Note: the PDK is modified. The flow below ran on ASAP7 with modified .lib files, in which the cells' delays, pin capacitances and power were randomly rescaled. The results are therefore not those of the original ASAP7. The other PDK files (.lef, .gds, wire RC) are unchanged.

===== src/rtl/data_fifo_param_if.sv =====
// Producer/consumer bundle for data_fifo_param: push/pop controls in, data and status out.
interface data_fifo_param_if #(
  parameter int DATA_WIDTH = 8,
  parameter int DEPTH      = 16
);
  localparam int CW = $clog2(DEPTH) + 1;

  logic                  write_enable;
  logic [DATA_WIDTH-1:0] write_data;
  logic                  fifo_request_data;
  logic                  flush;
  logic                  clear_flags;
  logic [DATA_WIDTH-1:0] fifo_data;
  logic                  fifo_data_valid;
  logic                  fifo_empty;
  logic                  fifo_full;
  logic                  fifo_almost_empty;
  logic                  fifo_almost_full;
  logic [CW-1:0]         fifo_count;
  logic                  fifo_overflow;
  logic                  fifo_underflow;

  modport master (
    output write_enable, write_data, fifo_request_data, flush, clear_flags,
    input  fifo_data, fifo_data_valid, fifo_empty, fifo_full, fifo_almost_empty,
           fifo_almost_full, fifo_count, fifo_overflow, fifo_underflow
  );

  modport slave (
    input  write_enable, write_data, fifo_request_data, flush, clear_flags,
    output fifo_data, fifo_data_valid, fifo_empty, fifo_full, fifo_almost_empty,
           fifo_almost_full, fifo_count, fifo_overflow, fifo_underflow
  );
endinterface


===== src/rtl/data_fifo_param.sv =====
// Parametrised synchronous FIFO with registered read data, occupancy count,
// almost-full/empty thresholds, sticky overflow/underflow flags and flush.
module data_fifo_param #(
  parameter int DATA_WIDTH = 8,
  parameter int DEPTH      = 16,
  parameter int AF_LEVEL   = DEPTH - 2,
  parameter int AE_LEVEL   = 2
) (
  input  logic             clk,
  input  logic             rst_n,
  data_fifo_param_if.slave bus
);
  localparam int AW = $clog2(DEPTH);
  localparam int CW = AW + 1;
  localparam logic [CW-1:0] DEPTH_C = CW'(DEPTH);
  localparam logic [CW-1:0] AF_C    = CW'(AF_LEVEL);
  localparam logic [CW-1:0] AE_C    = CW'(AE_LEVEL);

  generate
    if ((DEPTH < 2) || ((DEPTH & (DEPTH - 1)) != 0) || (AF_LEVEL > DEPTH) || (AE_LEVEL >= DEPTH)) begin : g_param_err
      $error("data_fifo_param: illegal DEPTH/AF_LEVEL/AE_LEVEL combination");
    end
  endgenerate

  logic [DATA_WIDTH-1:0] mem_r [DEPTH];
  logic [AW-1:0]         wr_ptr_r;
  logic [AW-1:0]         rd_ptr_r;
  logic [CW-1:0]         count_r;
  logic [CW-1:0]         count_nxt_s;
  logic [DATA_WIDTH-1:0] rd_data_r;
  logic                  rd_valid_r;
  logic                  ovf_r;
  logic                  udf_r;
  logic                  ovf_nxt_s;
  logic                  udf_nxt_s;
  logic                  empty_s;
  logic                  full_s;
  logic                  rd_accept_s;
  logic                  wr_accept_s;
  logic                  ovf_event_s;
  logic                  udf_event_s;

  assign empty_s = (count_r == {CW{1'b0}});
  assign full_s  = (count_r == DEPTH_C);

  assign bus.fifo_empty        = empty_s;
  assign bus.fifo_full         = full_s;
  assign bus.fifo_almost_empty = (count_r <= AE_C);
  assign bus.fifo_almost_full  = (count_r >= AF_C);
  assign bus.fifo_count        = count_r;
  assign bus.fifo_data         = rd_data_r;
  assign bus.fifo_data_valid   = rd_valid_r;
  assign bus.fifo_overflow     = ovf_r;
  assign bus.fifo_underflow    = udf_r;

  // Accept/event decode; flush masks both directions and suppresses flag events.
  always_comb begin
    rd_accept_s = 1'b0;
    wr_accept_s = 1'b0;
    ovf_event_s = 1'b0;
    udf_event_s = 1'b0;
    if (bus.flush) begin
      rd_accept_s = 1'b0;
      wr_accept_s = 1'b0;
    end else begin
      rd_accept_s = bus.fifo_request_data && !empty_s;
      // A read in the same cycle frees a slot, so a full FIFO still takes the write.
      wr_accept_s = bus.write_enable && (!full_s || rd_accept_s);
      ovf_event_s = bus.write_enable && !wr_accept_s;
      udf_event_s = bus.fifo_request_data && empty_s;
    end
  end

  // Next occupancy and sticky flag values; a new event beats clear_flags.
  always_comb begin
    count_nxt_s = count_r;
    if (bus.flush) begin
      count_nxt_s = {CW{1'b0}};
    end else begin
      case ({wr_accept_s, rd_accept_s})
        2'b10:   count_nxt_s = count_r + CW'(1);
        2'b01:   count_nxt_s = count_r - CW'(1);
        default: count_nxt_s = count_r;
      endcase
    end
    ovf_nxt_s = ovf_event_s ? 1'b1 : (bus.clear_flags ? 1'b0 : ovf_r);
    udf_nxt_s = udf_event_s ? 1'b1 : (bus.clear_flags ? 1'b0 : udf_r);
  end

  // Pointer, count, read-data and flag registers.
  always_ff @(posedge clk or negedge rst_n) begin
    if (!rst_n) begin
      wr_ptr_r   <= {AW{1'b0}};
      rd_ptr_r   <= {AW{1'b0}};
      count_r    <= {CW{1'b0}};
      rd_data_r  <= {DATA_WIDTH{1'b0}};
      rd_valid_r <= 1'b0;
      ovf_r      <= 1'b0;
      udf_r      <= 1'b0;
    end else begin
      count_r    <= count_nxt_s;
      rd_valid_r <= rd_accept_s;
      ovf_r      <= ovf_nxt_s;
      udf_r      <= udf_nxt_s;
      if (bus.flush) begin
        wr_ptr_r <= {AW{1'b0}};
        rd_ptr_r <= {AW{1'b0}};
      end else begin
        if (wr_accept_s) begin
          wr_ptr_r <= wr_ptr_r + AW'(1);
        end
        if (rd_accept_s) begin
          rd_ptr_r  <= rd_ptr_r + AW'(1);
          rd_data_r <= mem_r[rd_ptr_r];
        end
      end
    end
  end

  // Storage array; contents are deliberately left unreset.
  always_ff @(posedge clk) begin
    if (wr_accept_s) begin
      mem_r[wr_ptr_r] <= bus.write_data;
    end
  end
endmodule


===== src/flat_wrapper.sv =====
// flat-port wrapper written by rule: the top's interface ports become plain ports
module data_fifo_param_flat 
#(
  parameter int DATA_WIDTH = 8,
  parameter int DEPTH      = 16,
  parameter int AF_LEVEL   = DEPTH - 2,
  parameter int AE_LEVEL   = 2
)
  (clk, rst_n, bus_write_enable, bus_write_data, bus_fifo_request_data, bus_flush, bus_clear_flags, bus_fifo_data, bus_fifo_data_valid, bus_fifo_empty, bus_fifo_full, bus_fifo_almost_empty, bus_fifo_almost_full, bus_fifo_count, bus_fifo_overflow, bus_fifo_underflow);
  data_fifo_param_if #(.DATA_WIDTH(DATA_WIDTH), .DEPTH(DEPTH)) bus_i ();
  input  logic clk;
  input  logic rst_n;
  input wire logic [$bits(bus_i.write_enable)-1:0] bus_write_enable;
  input wire logic [$bits(bus_i.write_data)-1:0] bus_write_data;
  input wire logic [$bits(bus_i.fifo_request_data)-1:0] bus_fifo_request_data;
  input wire logic [$bits(bus_i.flush)-1:0] bus_flush;
  input wire logic [$bits(bus_i.clear_flags)-1:0] bus_clear_flags;
  output wire logic [$bits(bus_i.fifo_data)-1:0] bus_fifo_data;
  output wire logic [$bits(bus_i.fifo_data_valid)-1:0] bus_fifo_data_valid;
  output wire logic [$bits(bus_i.fifo_empty)-1:0] bus_fifo_empty;
  output wire logic [$bits(bus_i.fifo_full)-1:0] bus_fifo_full;
  output wire logic [$bits(bus_i.fifo_almost_empty)-1:0] bus_fifo_almost_empty;
  output wire logic [$bits(bus_i.fifo_almost_full)-1:0] bus_fifo_almost_full;
  output wire logic [$bits(bus_i.fifo_count)-1:0] bus_fifo_count;
  output wire logic [$bits(bus_i.fifo_overflow)-1:0] bus_fifo_overflow;
  output wire logic [$bits(bus_i.fifo_underflow)-1:0] bus_fifo_underflow;
  assign bus_i.write_enable = bus_write_enable;
  assign bus_i.write_data = bus_write_data;
  assign bus_i.fifo_request_data = bus_fifo_request_data;
  assign bus_i.flush = bus_flush;
  assign bus_i.clear_flags = bus_clear_flags;
  assign bus_fifo_data = bus_i.fifo_data;
  assign bus_fifo_data_valid = bus_i.fifo_data_valid;
  assign bus_fifo_empty = bus_i.fifo_empty;
  assign bus_fifo_full = bus_i.fifo_full;
  assign bus_fifo_almost_empty = bus_i.fifo_almost_empty;
  assign bus_fifo_almost_full = bus_i.fifo_almost_full;
  assign bus_fifo_count = bus_i.fifo_count;
  assign bus_fifo_overflow = bus_i.fifo_overflow;
  assign bus_fifo_underflow = bus_i.fifo_underflow;
  data_fifo_param #(.DATA_WIDTH(DATA_WIDTH), .DEPTH(DEPTH), .AF_LEVEL(AF_LEVEL), .AE_LEVEL(AE_LEVEL)) u_core (.clk(clk), .rst_n(rst_n), .bus(bus_i));
endmodule

===== config.mk =====
export PLATFORM = asap7
export DESIGN_NAME = data_fifo_param_flat
export DESIGN_NICKNAME = d
export VERILOG_FILES = /design/src/rtl/data_fifo_param_if.sv /design/src/rtl/data_fifo_param.sv /design/src/flat_wrapper.sv
export SDC_FILE = /design/constraint.sdc
export NUM_CORES = 1
export LEC_CHECK = 0
export BUFFER_PORTS_ARGS = -buffer_cell BUFx2_ASAP7_75t_R
export CORE_ASPECT_RATIO = 1.25
export CORE_MARGIN = 1.2
export CORE_UTILIZATION = 25
export CORNER = WC
export DETAILED_ROUTE_END_ITERATION = 6
export GPL_TIMING_DRIVEN = 0
export MAX_ROUTING_LAYER = M5
export PLACE_DENSITY_LB_ADDON = 0.25
export SYNTH_ARGS = -nofsm -noshare
export SYNTH_HDL_FRONTEND = slang
export SYNTH_SLANG_ARGS = --single-unit
export WC_NLDM_LIB_FILES = /design/modified/asap7sc7p5t_AO_RVT_SS_nldm_211120.lib /design/modified/asap7sc7p5t_INVBUF_RVT_SS_nldm_220122.lib /design/modified/asap7sc7p5t_OA_RVT_SS_nldm_211120.lib /design/modified/asap7sc7p5t_SIMPLE_RVT_SS_nldm_211120.lib /design/modified/asap7sc7p5t_SEQ_RVT_SS_nldm_220123.lib

===== constraint.sdc =====
# times in ps, capacitances in fF
create_clock -name clk -period 1270 [get_ports clk]
set_input_delay 127 -clock clk [delete_from_list [all_inputs] [get_ports clk]]
set_output_delay 127 -clock clk [all_outputs]
set_load 1 [all_outputs]

===== asap7_excerpts/config.mk =====
# Some lines of asap7/config.mk
# A value set with ?= is a default, which the design's own settings replace.
export DONT_USE_CELLS          = *x1p*_ASAP7* *xp*_ASAP7*
export DONT_USE_CELLS          += SDF* ICG*
export IO_PLACER_H             ?= M4
export IO_PLACER_V             ?= M5
export MIN_ROUTING_LAYER       ?= M2
export MIN_CLK_ROUTING_LAYER   ?= M4
export MAX_ROUTING_LAYER       ?= M7

===== asap7_excerpts/tech.lef =====
# Some lines of asap7/lef/asap7_tech_1x_201209.lef
LAYER M2
  TYPE ROUTING ;
  DIRECTION HORIZONTAL ;
  WIDTH 0.018 ;
  PITCH 0.045 0.036 ;
END M2
LAYER M3
  TYPE ROUTING ;
  DIRECTION VERTICAL ;
  PITCH 0.036 ;
  WIDTH 0.018 ;
END M3
LAYER M4
  TYPE ROUTING ;
  DIRECTION HORIZONTAL ;
  PITCH 0.048 ;
  WIDTH 0.024 ;
END M4
LAYER M5
  TYPE ROUTING ;
  DIRECTION VERTICAL ;
  PITCH 0.048 ;
  WIDTH 0.024 ;
END M5
LAYER M6
  TYPE ROUTING ;
  DIRECTION HORIZONTAL ;
  PITCH 0.064 ;
  WIDTH 0.032 ;
END M6
LAYER M7
  TYPE ROUTING ;
  DIRECTION VERTICAL ;
  PITCH 0.064 ;
  WIDTH 0.032 ;
  TYPE ROUTING ;
  DIRECTION VERTICAL ;
END M7
# Some lines of asap7/lef/asap7sc7p5t_28_R_1x_220121a.lef
SITE asap7sc7p5t
  CLASS CORE ;
  SIZE 0.054 BY 0.270 ;
END asap7sc7p5t

===== asap7_excerpts/setRC.tcl =====
# Some lines of asap7/setRC.tcl
# kohm/um and fF/um, for estimates until the routed wires are extracted.
set_layer_rc -layer M2 -resistance 4.62311E-02 -capacitance 1.84542E-01
set_layer_rc -layer M3 -resistance 3.63251E-02 -capacitance 1.53955E-01
set_layer_rc -layer M4 -resistance 2.03083E-02 -capacitance 1.89434E-01
set_layer_rc -layer M5 -resistance 1.93005E-02 -capacitance 1.71593E-01
set_layer_rc -layer M6 -resistance 1.18619E-02 -capacitance 1.76146E-01
set_layer_rc -layer M7 -resistance 1.25311E-02 -capacitance 1.47030E-01
set_wire_rc -signal -resistance 3.23151E-02 -capacitance 1.73323E-01
set_wire_rc -clock -resistance 5.13971E-02 -capacitance 1.44549E-01

===== asap7_excerpts/modified/cells.lib =====
/* modified .lib: these are not the original PDK's values */
/* An excerpt, not the whole library; the values are the modified ones that the flow read. It holds,
   for a selection of cell families, the type with the most instances after synthesis. It also
   covers part of the worst setup path after synthesis. Some of that path's arcs have their delay
   table, with only the index points near the path's slews and loads. Of an arc's conditions, only
   those that set its delay on the path are kept. The other tables are samples, cut to their first
   index points. Units and nominal conditions, the same in each file, are given once. Other cells,
   attributes and tables are omitted. */
/* /design/modified/asap7sc7p5t_AO_RVT_SS_nldm_211120.lib (modified) */
library (asap7sc7p5t_AO_RVT_SS_nldm_211120) {
  delay_model : table_lookup;
  capacitive_load_unit (1,ff);
  leakage_power_unit : "1pW";
  time_unit : "1ps";
  voltage_unit : "1V";
  nom_voltage : 0.63;
  lu_table_template (delay_template_7x7_x1) {
    variable_1 : input_net_transition;
    variable_2 : total_output_net_capacitance;
  }
  power_lut_template (power_template_7x7_x1) {
    variable_1 : input_transition_time;
    variable_2 : total_output_net_capacitance;
  }
  cell (AO21x1_ASAP7_75t_R) {
    area : 0.08748;
    leakage_power () {
      value : 893.519;
    }
    pin (Y) {
      direction : output;
      function : "(A1 * A2) + (B)";
      timing () {
        related_pin : "A1";
        timing_sense : positive_unate;
        timing_type : combinational;
        cell_rise (delay_template_7x7_x1) {
          index_1 ("5, 10, 20");
          index_2 ("0.72, 1.44");
          values ( \
            "27.9647, 33.9153", \
            "29.3957, 35.3499", \
            "32.1635, 38.0789" \
          );
        }
      }
      internal_power () {
        related_pin : "B";
        when : "(!A1 * !A2)";
        rise_power (power_template_7x7_x1) {
          index_1 ("5, 10");
          index_2 ("0.72, 1.44, 2.88");
          values ( \
            "0.0569715, 0.0588404, 0.0602687", \
            "0.0553212, 0.0572625, 0.0588257" \
          );
        }
      }
    }
    pin (A1) {
      direction : input;
      capacitance : 0.617407;
    }
    pin (A2) {
      direction : input;
      capacitance : 0.633902;
    }
    pin (B) {
      direction : input;
      capacitance : 0.634969;
    }
  }
}
/* /design/modified/asap7sc7p5t_INVBUF_RVT_SS_nldm_220122.lib (modified) */
library (asap7sc7p5t_INVBUF_RVT_SS_nldm_211120) {
  lu_table_template (delay_template_7x7_x1) {
    variable_1 : input_net_transition;
    variable_2 : total_output_net_capacitance;
  }
  cell (BUFx2_ASAP7_75t_R) {
    area : 0.0729;
    leakage_power () {
      value : 924.091;
    }
    pin (Y) {
      direction : output;
      function : "A";
    }
    pin (A) {
      direction : input;
      capacitance : 0.602735;
    }
  }
  cell (BUFx6f_ASAP7_75t_R) {
    area : 0.1458;
    pin (Y) {
      direction : output;
      function : "A";
      timing () {
        related_pin : "A";
        timing_sense : positive_unate;
        timing_type : combinational;
        cell_fall (delay_template_7x7_x1) {
          index_1 ("20, 40, 80");
          index_2 ("2.88, 5.76, 11.52");
          values ( \
            "36.8745, 41.2064, 48.4328", \
            "45.6817, 50.0431, 57.2316", \
            "58.6505, 63.3399, 70.9573" \
          );
        }
      }
    }
    pin (A) {
      direction : input;
      capacitance : 1.3319;
    }
  }
  cell (INVx1_ASAP7_75t_R) {
    area : 0.04374;
    leakage_power () {
      value : 367.722;
    }
    pin (Y) {
      direction : output;
      function : "!A";
      timing () {
        related_pin : "A";
        timing_sense : negative_unate;
        timing_type : combinational;
        cell_fall (delay_template_7x7_x1) {
          index_1 ("20, 40, 80, 160, 320");
          index_2 ("1.44, 2.88, 5.76");
          values ( \
            "19.8527, 27.8975, 43.9522", \
            "27.0635, 36.7128, 52.7534", \
            "37.0931, 50.632, 70.5456", \
            "50.4503, 69.1063, 97.373", \
            "68.4249, 94.6373, 134.126" \
          );
        }
      }
    }
    pin (A) {
      direction : input;
      capacitance : 0.584554;
    }
  }
}
/* /design/modified/asap7sc7p5t_OA_RVT_SS_nldm_211120.lib (modified) */
library (asap7sc7p5t_OA_RVT_SS_nldm_211120) {
  lu_table_template (delay_template_7x7_x1) {
    variable_1 : input_net_transition;
    variable_2 : total_output_net_capacitance;
  }
  cell (OA211x2_ASAP7_75t_R) {
    area : 0.11664;
    leakage_power () {
      value : 1257.04;
    }
    pin (Y) {
      direction : output;
      function : "(A1 * B * C) + (A2 * B * C)";
      timing () {
        related_pin : "B";
        timing_sense : positive_unate;
        timing_type : combinational;
        when : "(A1 * !A2 * C)";
        cell_rise (delay_template_7x7_x1) {
          index_1 ("10, 20, 40");
          index_2 ("1.44, 2.88");
          values ( \
            "72.0636, 83.7387", \
            "76.7937, 88.457", \
            "86.072, 97.6993" \
          );
        }
      }
    }
    pin (A1) {
      direction : input;
      capacitance : 0.552072;
    }
    pin (A2) {
      direction : input;
      capacitance : 0.587312;
    }
    pin (B) {
      direction : input;
      capacitance : 0.445229;
    }
    pin (C) {
      direction : input;
      capacitance : 0.45769;
    }
  }
}
/* /design/modified/asap7sc7p5t_SIMPLE_RVT_SS_nldm_211120.lib (modified) */
library (asap7sc7p5t_SIMPLE_RVT_SS_nldm_211120) {
  lu_table_template (delay_template_7x7_x1) {
    variable_1 : input_net_transition;
    variable_2 : total_output_net_capacitance;
  }
  power_lut_template (power_template_7x7_x1) {
    variable_1 : input_transition_time;
    variable_2 : total_output_net_capacitance;
  }
  cell (AND2x2_ASAP7_75t_R) {
    area : 0.08748;
    leakage_power () {
      value : 1468;
    }
    pin (Y) {
      direction : output;
      function : "(A * B)";
    }
    pin (A) {
      direction : input;
      capacitance : 0.411696;
    }
    pin (B) {
      direction : input;
      capacitance : 0.451157;
    }
  }
  cell (AND5x2_ASAP7_75t_R) {
    area : 0.2916;
    pin (Y) {
      direction : output;
      function : "(A * B * C * D * E)";
      timing () {
        related_pin : "D";
        timing_sense : positive_unate;
        timing_type : combinational;
        cell_fall (delay_template_7x7_x1) {
          index_1 ("80, 160");
          index_2 ("5.76, 11.52, 23.04");
          values ( \
            "160.051, 190.739, 249.1", \
            "204.129, 235.767, 294.107" \
          );
        }
      }
    }
    pin (A) {
      direction : input;
      capacitance : 0.856349;
    }
    pin (B) {
      direction : input;
      capacitance : 0.814295;
    }
    pin (C) {
      direction : input;
      capacitance : 0.83933;
    }
    pin (D) {
      direction : input;
      capacitance : 0.811426;
    }
    pin (E) {
      direction : input;
      capacitance : 0.798624;
    }
  }
  cell (FAx1_ASAP7_75t_R) {
    area : 0.20412;
    leakage_power () {
      value : 1925.63;
    }
    pin (CON) {
      direction : output;
      function : "(!A * !B) + (!A * !CI) + (!B * !CI)";
      timing () {
        related_pin : "CI";
        timing_sense : negative_unate;
        timing_type : combinational;
        when : "(!A * B)";
        cell_rise (delay_template_7x7_x1) {
          index_1 ("40, 80");
          index_2 ("0.72, 1.44");
          values ( \
            "75.9364, 94.6056", \
            "97.5082, 119.683" \
          );
        }
      }
    }
    pin (SN) {
      direction : output;
      function : "(A * B * !CI) + (A * !B * CI) + (!A * B * CI) + (!A * !B * !CI)";
    }
    pin (A) {
      direction : input;
      capacitance : 1.79912;
    }
    pin (B) {
      direction : input;
      capacitance : 1.96855;
    }
    pin (CI) {
      direction : input;
      capacitance : 1.49383;
    }
  }
  cell (NAND2x1_ASAP7_75t_R) {
    area : 0.08748;
    leakage_power () {
      value : 560.945;
    }
    pin (Y) {
      direction : output;
      function : "(!A) + (!B)";
      timing () {
        related_pin : "A";
        timing_sense : negative_unate;
        timing_type : combinational;
        cell_rise (delay_template_7x7_x1) {
          index_1 ("40, 80");
          index_2 ("0.72, 1.44, 2.88");
          values ( \
            "33.5387, 40.3532, 52.2256", \
            "45.2838, 54.5847, 69.8409" \
          );
        }
      }
    }
    pin (A) {
      direction : input;
      capacitance : 1.17462;
    }
    pin (B) {
      direction : input;
      capacitance : 1.17404;
    }
  }
  cell (NOR2x1_ASAP7_75t_R) {
    area : 0.08748;
    leakage_power () {
      value : 1149.65;
    }
    pin (Y) {
      direction : output;
      function : "(!A * !B)";
      timing () {
        related_pin : "B";
        timing_sense : negative_unate;
        timing_type : combinational;
        cell_rise (delay_template_7x7_x1) {
          index_1 ("20, 40");
          index_2 ("0.72, 1.44, 2.88");
          values ( \
            "29.3946, 37.8198, 54.5056", \
            "36.4779, 47.8142, 65.7893" \
          );
        }
      }
      internal_power () {
        related_pin : "B";
        rise_power (power_template_7x7_x1) {
          index_1 ("5, 10");
          index_2 ("0.72, 1.44");
          values ( \
            "0.14146, 0.143519", \
            "0.137667, 0.140137" \
          );
        }
      }
    }
    pin (A) {
      direction : input;
      capacitance : 0.902597;
    }
    pin (B) {
      direction : input;
      capacitance : 0.917428;
    }
  }
  cell (OR3x1_ASAP7_75t_R) {
    area : 0.08748;
    leakage_power () {
      value : 781.131;
    }
    pin (Y) {
      direction : output;
      function : "(A) + (B) + (C)";
    }
    pin (A) {
      direction : input;
      capacitance : 0.609589;
    }
    pin (B) {
      direction : input;
      capacitance : 0.567102;
    }
    pin (C) {
      direction : input;
      capacitance : 0.567681;
    }
  }
  cell (OR3x2_ASAP7_75t_R) {
    area : 0.10206;
    pin (Y) {
      direction : output;
      function : "(A) + (B) + (C)";
      timing () {
        related_pin : "C";
        timing_sense : positive_unate;
        timing_type : combinational;
        cell_fall (delay_template_7x7_x1) {
          index_1 ("40, 80");
          index_2 ("1.44, 2.88, 5.76, 11.52");
          values ( \
            "109.876, 121.433, 139.702, 169.831", \
            "121.828, 133.527, 151.894, 182.088" \
          );
        }
      }
    }
    pin (A) {
      direction : input;
      capacitance : 0.610211;
    }
    pin (B) {
      direction : input;
      capacitance : 0.564724;
    }
    pin (C) {
      direction : input;
      capacitance : 0.597509;
    }
  }
  cell (TIEHIx1_ASAP7_75t_R) {
    area : 0.04374;
    leakage_power () {
      value : 1.08338;
    }
    pin (H) {
      direction : output;
      function : "1";
    }
  }
  cell (XNOR2x2_ASAP7_75t_R) {
    area : 0.16038;
    leakage_power () {
      value : 1705.58;
    }
    pin (Y) {
      direction : output;
      function : "(A * B) + (!A * !B)";
      timing () {
        related_pin : "A";
        timing_sense : positive_unate;
        timing_type : combinational;
        when : "B";
        cell_rise (delay_template_7x7_x1) {
          index_1 ("5, 10");
          index_2 ("1.44, 2.88, 5.76");
          values ( \
            "59.9402, 71.0022, 90.1153", \
            "62.4277, 73.4936, 92.6087" \
          );
        }
      }
    }
    pin (A) {
      direction : input;
      capacitance : 0.893169;
    }
    pin (B) {
      direction : input;
      capacitance : 0.850203;
    }
  }
}
/* /design/modified/asap7sc7p5t_SEQ_RVT_SS_nldm_220123.lib (modified) */
library (asap7sc7p5t_SEQ_RVT_SS_nldm_220123) {
  lu_table_template (delay_template_7x7) {
    variable_1 : input_net_transition;
    variable_2 : total_output_net_capacitance;
  }
  power_lut_template (passive_power_template_7x1) {
    variable_1 : input_transition_time;
  }
  cell (DFFASRHQNx1_ASAP7_75t_R) {
    area : 0.37908;
    pin (QN) {
      direction : output;
      function : "IQN";
      timing () {
        related_pin : "CLK";
        timing_sense : non_unate;
        timing_type : rising_edge;
        cell_fall (delay_template_7x7) {
          index_1 ("5, 10");
          index_2 ("5.76, 11.52");
          values ( \
            "153.066, 193.245", \
            "155.332, 195.555" \
          );
        }
      }
    }
    pin (CLK) {
      direction : input;
      capacitance : 0.577196;
    }
    pin (D) {
      direction : input;
      capacitance : 0.701989;
    }
    pin (RESETN) {
      direction : input;
      capacitance : 0.936353;
    }
    pin (SETN) {
      direction : input;
      capacitance : 1.36513;
    }
    ff (IQN,IQNN) {
      clear : "!SETN";
      clocked_on : "CLK";
      next_state : "!D";
      preset : "!RESETN";
    }
  }
  cell (DFFHQNx1_ASAP7_75t_R) {
    area : 0.2916;
    leakage_power () {
      value : 3053.79;
    }
    pin (QN) {
      direction : output;
      function : "IQN";
    }
    pin (CLK) {
      direction : input;
      capacitance : 0.594029;
      internal_power () {
        when : "(!D * !QN)";
        fall_power (passive_power_template_7x1) {
          index_1 ("5, 10");
          values ( \
            "0.415198, 0.413263" \
          );
        }
      }
    }
    pin (D) {
      direction : input;
      capacitance : 0.697886;
    }
    ff (IQN,IQNN) {
      clocked_on : "CLK";
      next_state : "!D";
    }
  }
}

The following results are with the modified .lib, not the original.
======== Use of the excerpt's cells after synthesis ========
cells by type
  library cell                   count  area (um2)
  AO21x1                         173    15.134
  DFFHQNx1                       128    37.325
  NOR2x1                         121    10.585
  AND2x2                         57     4.986
  INVx1                          49     2.143
  BUFx2                          38     2.770
  NAND2x1                        30     2.624
  DFFASRHQNx1                    24     9.098
  OA211x2                        18     2.100
  OR3x1                          11     0.962
  BUFx6f                         5      0.729
  XNOR2x2                        3      0.481
  FAx1                           2      0.408
  AND5x2                         1      0.292
  OR3x2                          1      0.102
  TIEHIx1                        1      0.044
  types not in the excerpt (19)  138    16.038
  total                          800    105.822

======== Worst setup path after synthesis, arc by arc ========
No wires, ideal clock.
start of the path
  path kind ............................... register to register
  launch clock arrival .................... 0.0 ps
arcs
  library cell  arc        transitions   input slew (ps)  output load (fF)  arc delay (ps)  output arrival (ps)
  DFFASRHQNx1   CLK to QN  rise to fall  0.0              6.68              157.2           157.2
  AND5x2        D to Y     fall to fall  117.3            3.74              169.7           326.9
  OR3x2         C to Y     fall to fall  59.8             3.02              128.3           455.2
  BUFx6f        A to Y     fall to fall  57.4             5.68              55.7            510.9
  NOR2x1        B to Y     fall to rise  23.7             1.72              42.9            553.9
  INVx1         A to Y     rise to fall  60.5             3.46              47.5            601.3
  FAx1          CI to CON  fall to rise  53.9             1.09              93.7            695.0
  INVx1         A to Y     rise to fall  165.1            1.95              57.8            752.8
  FAx1          CI to CON  fall to rise  64.5             1.05              98.9            851.6
  INVx1         A to Y     rise to fall  161.1            2.14              59.7            911.3
  NAND2x1       A to Y     fall to rise  66.3             0.45              38.1            949.4
  OA211x2       B to Y     rise to rise  38.6             0.56              78.3            1027.7
  OR3x1         B to Y     rise to rise  31.9             0.70              51.5            1079.2
at the end point
  arrival ................................. 1079.2 ps
  data required time ...................... 1222.6 ps
  path slack .............................. 143.4 ps

The following results are with the modified .lib, not the original.
==> key figures <==
Power
  • Leak pwr: 1070 nW
  • VDD IR max: 1.37 mV
  • Power per standard cell area: 3230 nW/um2
  • Pint: approximately 0.00026 W
  • Comb pwr share: a little over a quarter
  • Psw: 0.000132 W
  • Clock power frac: 39.2%
  • Switching Fraction: 33.4%
  • Flop pwr share: 34.4%

Timing
  • Final setup violation count: 0
  • Rel. slew slack: 39.3%
  • Tcrit/Tclk final: 94.6%
  • Max-slew violations: 0
  • WHS: ~18 ps
  • Fin. Hold Viols: 0
  • Worst Max-Slew Pin Slew: 194 ps
  • Final worst path period need: 1202 ps
  • Setup TNS: 0 ps
  • RSZ-0062 raised after global routing: false
  • FMAX: 0.832 GHz
  • Clock skew: 14.4 ps

CTS
  • Clock root cell: BUFx8
  • Worst-path clk slew: 28 ps
  • PostCTS Resize Cnt: 0
  • H-tree Lvls: 4
  • Insertion delay to the later sink of the worst-skew pair: 165 ps
  • CTS Buffer Depth: 2
  • Clk sinks: ~150
  • CTS tree: done
  • CTS Buf Count: 17

GRT
  • M4 usage: 1.23%
  • First-pass GRT wire length: 3820 um
  • Vias in the first global route: 6538
  • GR Util M2: between 10% and 20%
  • Most Used Layer, Global Route: M2
  • All-Layer GR Usage: 7.73%
  • Grt ovf: 0
  • Grt M3 use: 12.3%
  • Largest net degree at the start of global routing: 25

Placement
  • RePlAce Congestion: 0.592
  • Buffers on Ports: 33
  • Placed cell area: roughly 110 um2
  • DP HPWL: 1860 um

Finish
  • Share of layout cells above drive strength 1: 27.0%
  • FILL cells: ~2000
  • Layout Nets: 899
  • N_diodes: 0
  • Area grow syn2layout: 15.5%
  • Design area: ~120 um2
  • Register area: about 46 um2
  • Most frequent cells in the layout: AO21x1 (173), DFFHQNx1 (128), NOR2x1 (121), BUFx2 (77), AND2x2 (57)
  • Leading cell type in the layout, fill and taps excluded: AO21x1
  • Area occupied by multi-input gates: 52.1 um2

Setup path
  • WP data arrival: 1321 ps
  • Reg-to-Reg Start: u_core.bus.fifo_count[0]
  • Setup crit end kind: register
  • Required time of the critical path: 1389 ps
  • FF-to-FF setup slack: 68 ps
  • Cells on worst reg2reg path: 12
  • R2r endpoint: u_core.bus.fifo_count[3]
  • Crit Path Class: reg2reg
  • Critical path endpoint: u_core.bus.fifo_count[3]
  • Critical Path Source: u_core.bus.fifo_count[0]
  • Startpoint types: register
  • CP Max Fanout: 10

Route
  • M3 WL: between 1000 and 1500 um
  • Post-route ant nets: 0
  • Initial drt markers: 188
  • Routed length on M2: 1140 um
  • WL M4: 98 um
  • Final wirelength: 2580 um
  • First drt pass iteration count: 4
  • DRC viols: 0
  • Vias: 7152
  • Average wire per standard cell: 2.42 um
  • DR vias/cell: 6.72

Die
  • Die area: 528 um2
  • # IOs: 34
  • Die height: roughly 25 um
  • Core box area: between 400 and 500 um2
  • Starting density of the core: 25.5%
  • Die X-Extent: 20.8 um
  • # rows: 84

Logic synthesis
  • Cells after Synth: 800
  • Sequential fraction of the synthesis area: 43.9%
  • Synth warn: 1
  • Synth top area share: 35.3%
  • Synthesized cell area: 106 um2
  • Syn avg cell area: 0.132 um2
  • Yosys cell types: 35
  • Area contributors post-synth: DFFHQNx1 (35%), AO21x1 (14%), NOR2x1 (10%), DFFASRHQNx1 (8.6%), AND2x2 (4.7%)
  • Post-synthesis register bit count: ~150
  • Yosys top cell by area: DFFHQNx1

Run
  • Max-Cap Viols: 0

Worst hold path
  • Worst min-delay path class: in2async

Run status
  • Status: finished, final reports clean
-- stage by stage --
stage | std cells | utilization, % | setup WS, ps | power [W]
global placement | 1024 | 27.5 | 49.8 | 0.000242
CTS | 1058 | 29.3 | 28.7 | 0.000396
floorplan | 823 | - | 143 | 0.000217
finish | 1064 | 29.4 | 68.2 | 0.000395
detailed placement | 1024 | 27.5 | 45.3 | 0.000242
global route | 1064 | 29.4 | 12.4 | 0.000408
-- synthesized netlist by cell type --
| cell | count |
|---|---|
| AND2x2 | 57 |
| AND2x4 | 11 |
| AND3x1 | 20 |
| AND4x1 | 16 |
| AND4x2 | 1 |
| AND5x2 | 1 |
| AO21x1 | 173 |
| AO221x1 | 16 |
| AO22x2 | 1 |
| AO32x1 | 3 |
| AOI211x1 | 4 |
| AOI21x1 | 2 |
| AOI22x1 | 8 |
| BUFx2 | 38 |
| BUFx3 | 18 |
| BUFx6f | 5 |
| DFFASRHQNx1 | 24 |
| DFFHQNx1 | 128 |
| FAx1 | 2 |
| INVx1 | 49 |
| INVx2 | 1 |
| NAND2x1 | 30 |
| NAND2x2 | 1 |
| NAND3x1 | 1 |
| NOR2x1 | 121 |
| OA211x2 | 18 |
| OA21x2 | 4 |
| OAI21x1 | 10 |
| OAI22x1 | 10 |
| OR2x2 | 10 |
| OR3x1 | 11 |
| OR3x2 | 1 |
| TIEHIx1 | 1 |
| XNOR2x2 | 3 |
| XOR2x2 | 1 |
-- routing by layer --
| layer | share of wire, % | vias up |
|---|---|---|
| M7 | 0 | - |
| M6 | 0 | 0 |
| M5 | 1.4 | 0 |
| M4 | 3.8 | 26 |
| M3 | 50 | 212 |
| M2 | 44 | 4079 |
| M1 | - | 2835 |
-- repair_timing --
| action | 4_1_cts | 5_1_grt |
|---|---|---|
| setup endpoints to repair | 0 | 1 |
| setup buffers | 0 | 2 |
| endpoints found under the hold margin | 2 | 4 |
| hold buffers | 2 | 2 |
-- state kept, by name (all words and copies together) (netlist names) --
name	cells
u_core.bus.fifo_data	8
u_core.bus.fifo_count	5
u_core.bus.fifo_data_valid	1
u_core.wr_ptr_r	4
u_core.bus.fifo_underflow	1
u_core.mem_r	128
u_core.rd_ptr_r	4
u_core.bus.fifo_overflow	1
-- worst min path at each step --
stage,endpoint,cells past startpoint
floorplan,u_core.bus.fifo_count[0],0
CTS,u_core.bus.fifo_overflow,1
global placement,u_core.mem_r[1][7],1
detailed placement,u_core.mem_r[1][3],1
finish,u_core.bus.fifo_count[1],3
global route,u_core.bus.fifo_count[1],3
-- power groups by stage --
stage                     combinational (W)  sequential, W  clock [W]
after floorplan                   0.0000805       0.000137          0
after global placement             0.000103       0.000139          0
after detailed placement           0.000103       0.000139          0
after CTS                          0.000103       0.000136   0.000157
after global routing               0.000111       0.000137   0.000161
final                              0.000104       0.000136   0.000155
-- layout make-up --
| cell class | count | share of cell area [%] |
|---|---|---|
| multi-input cells | 536 | 42.6 |
| repair buffers | 41 | 2.57 |
| clock inverters | 13 | 1.46 |
| clock buffers | 19 | 4.53 |
| tie cells | 24 | 0.859 |
| plain buffers | 61 | 4.15 |
| well taps | 168 | 4.01 |
| inverters | 50 | 1.80 |
| flip-flops and latches | 152 | 38.0 |
-- worst max-delay path, cell delays in order (launching register included) --
cell and delay, ps:
DFFASRHQNx1 176, AND5x2 156, OR3x2 130, BUFx6f 62
NOR2x1 55, INVx1 54, FAx1 104, INVx1 61
FAx1 113, INVx1 66, NAND2x1 42, OA211x2 81
OR3x1 55
-- logic make-up after synthesis --
group	share of synthesized area, %
and+or+nand+nor	24.4
AOI/OAI and AO/OA	23.8
DFF	43.9
buffers and inverters	6.88
xor gates and xnor gates	0.606
adders and majority gates	0.386
other	0.0413
Power figures use the tool's default switching activity.
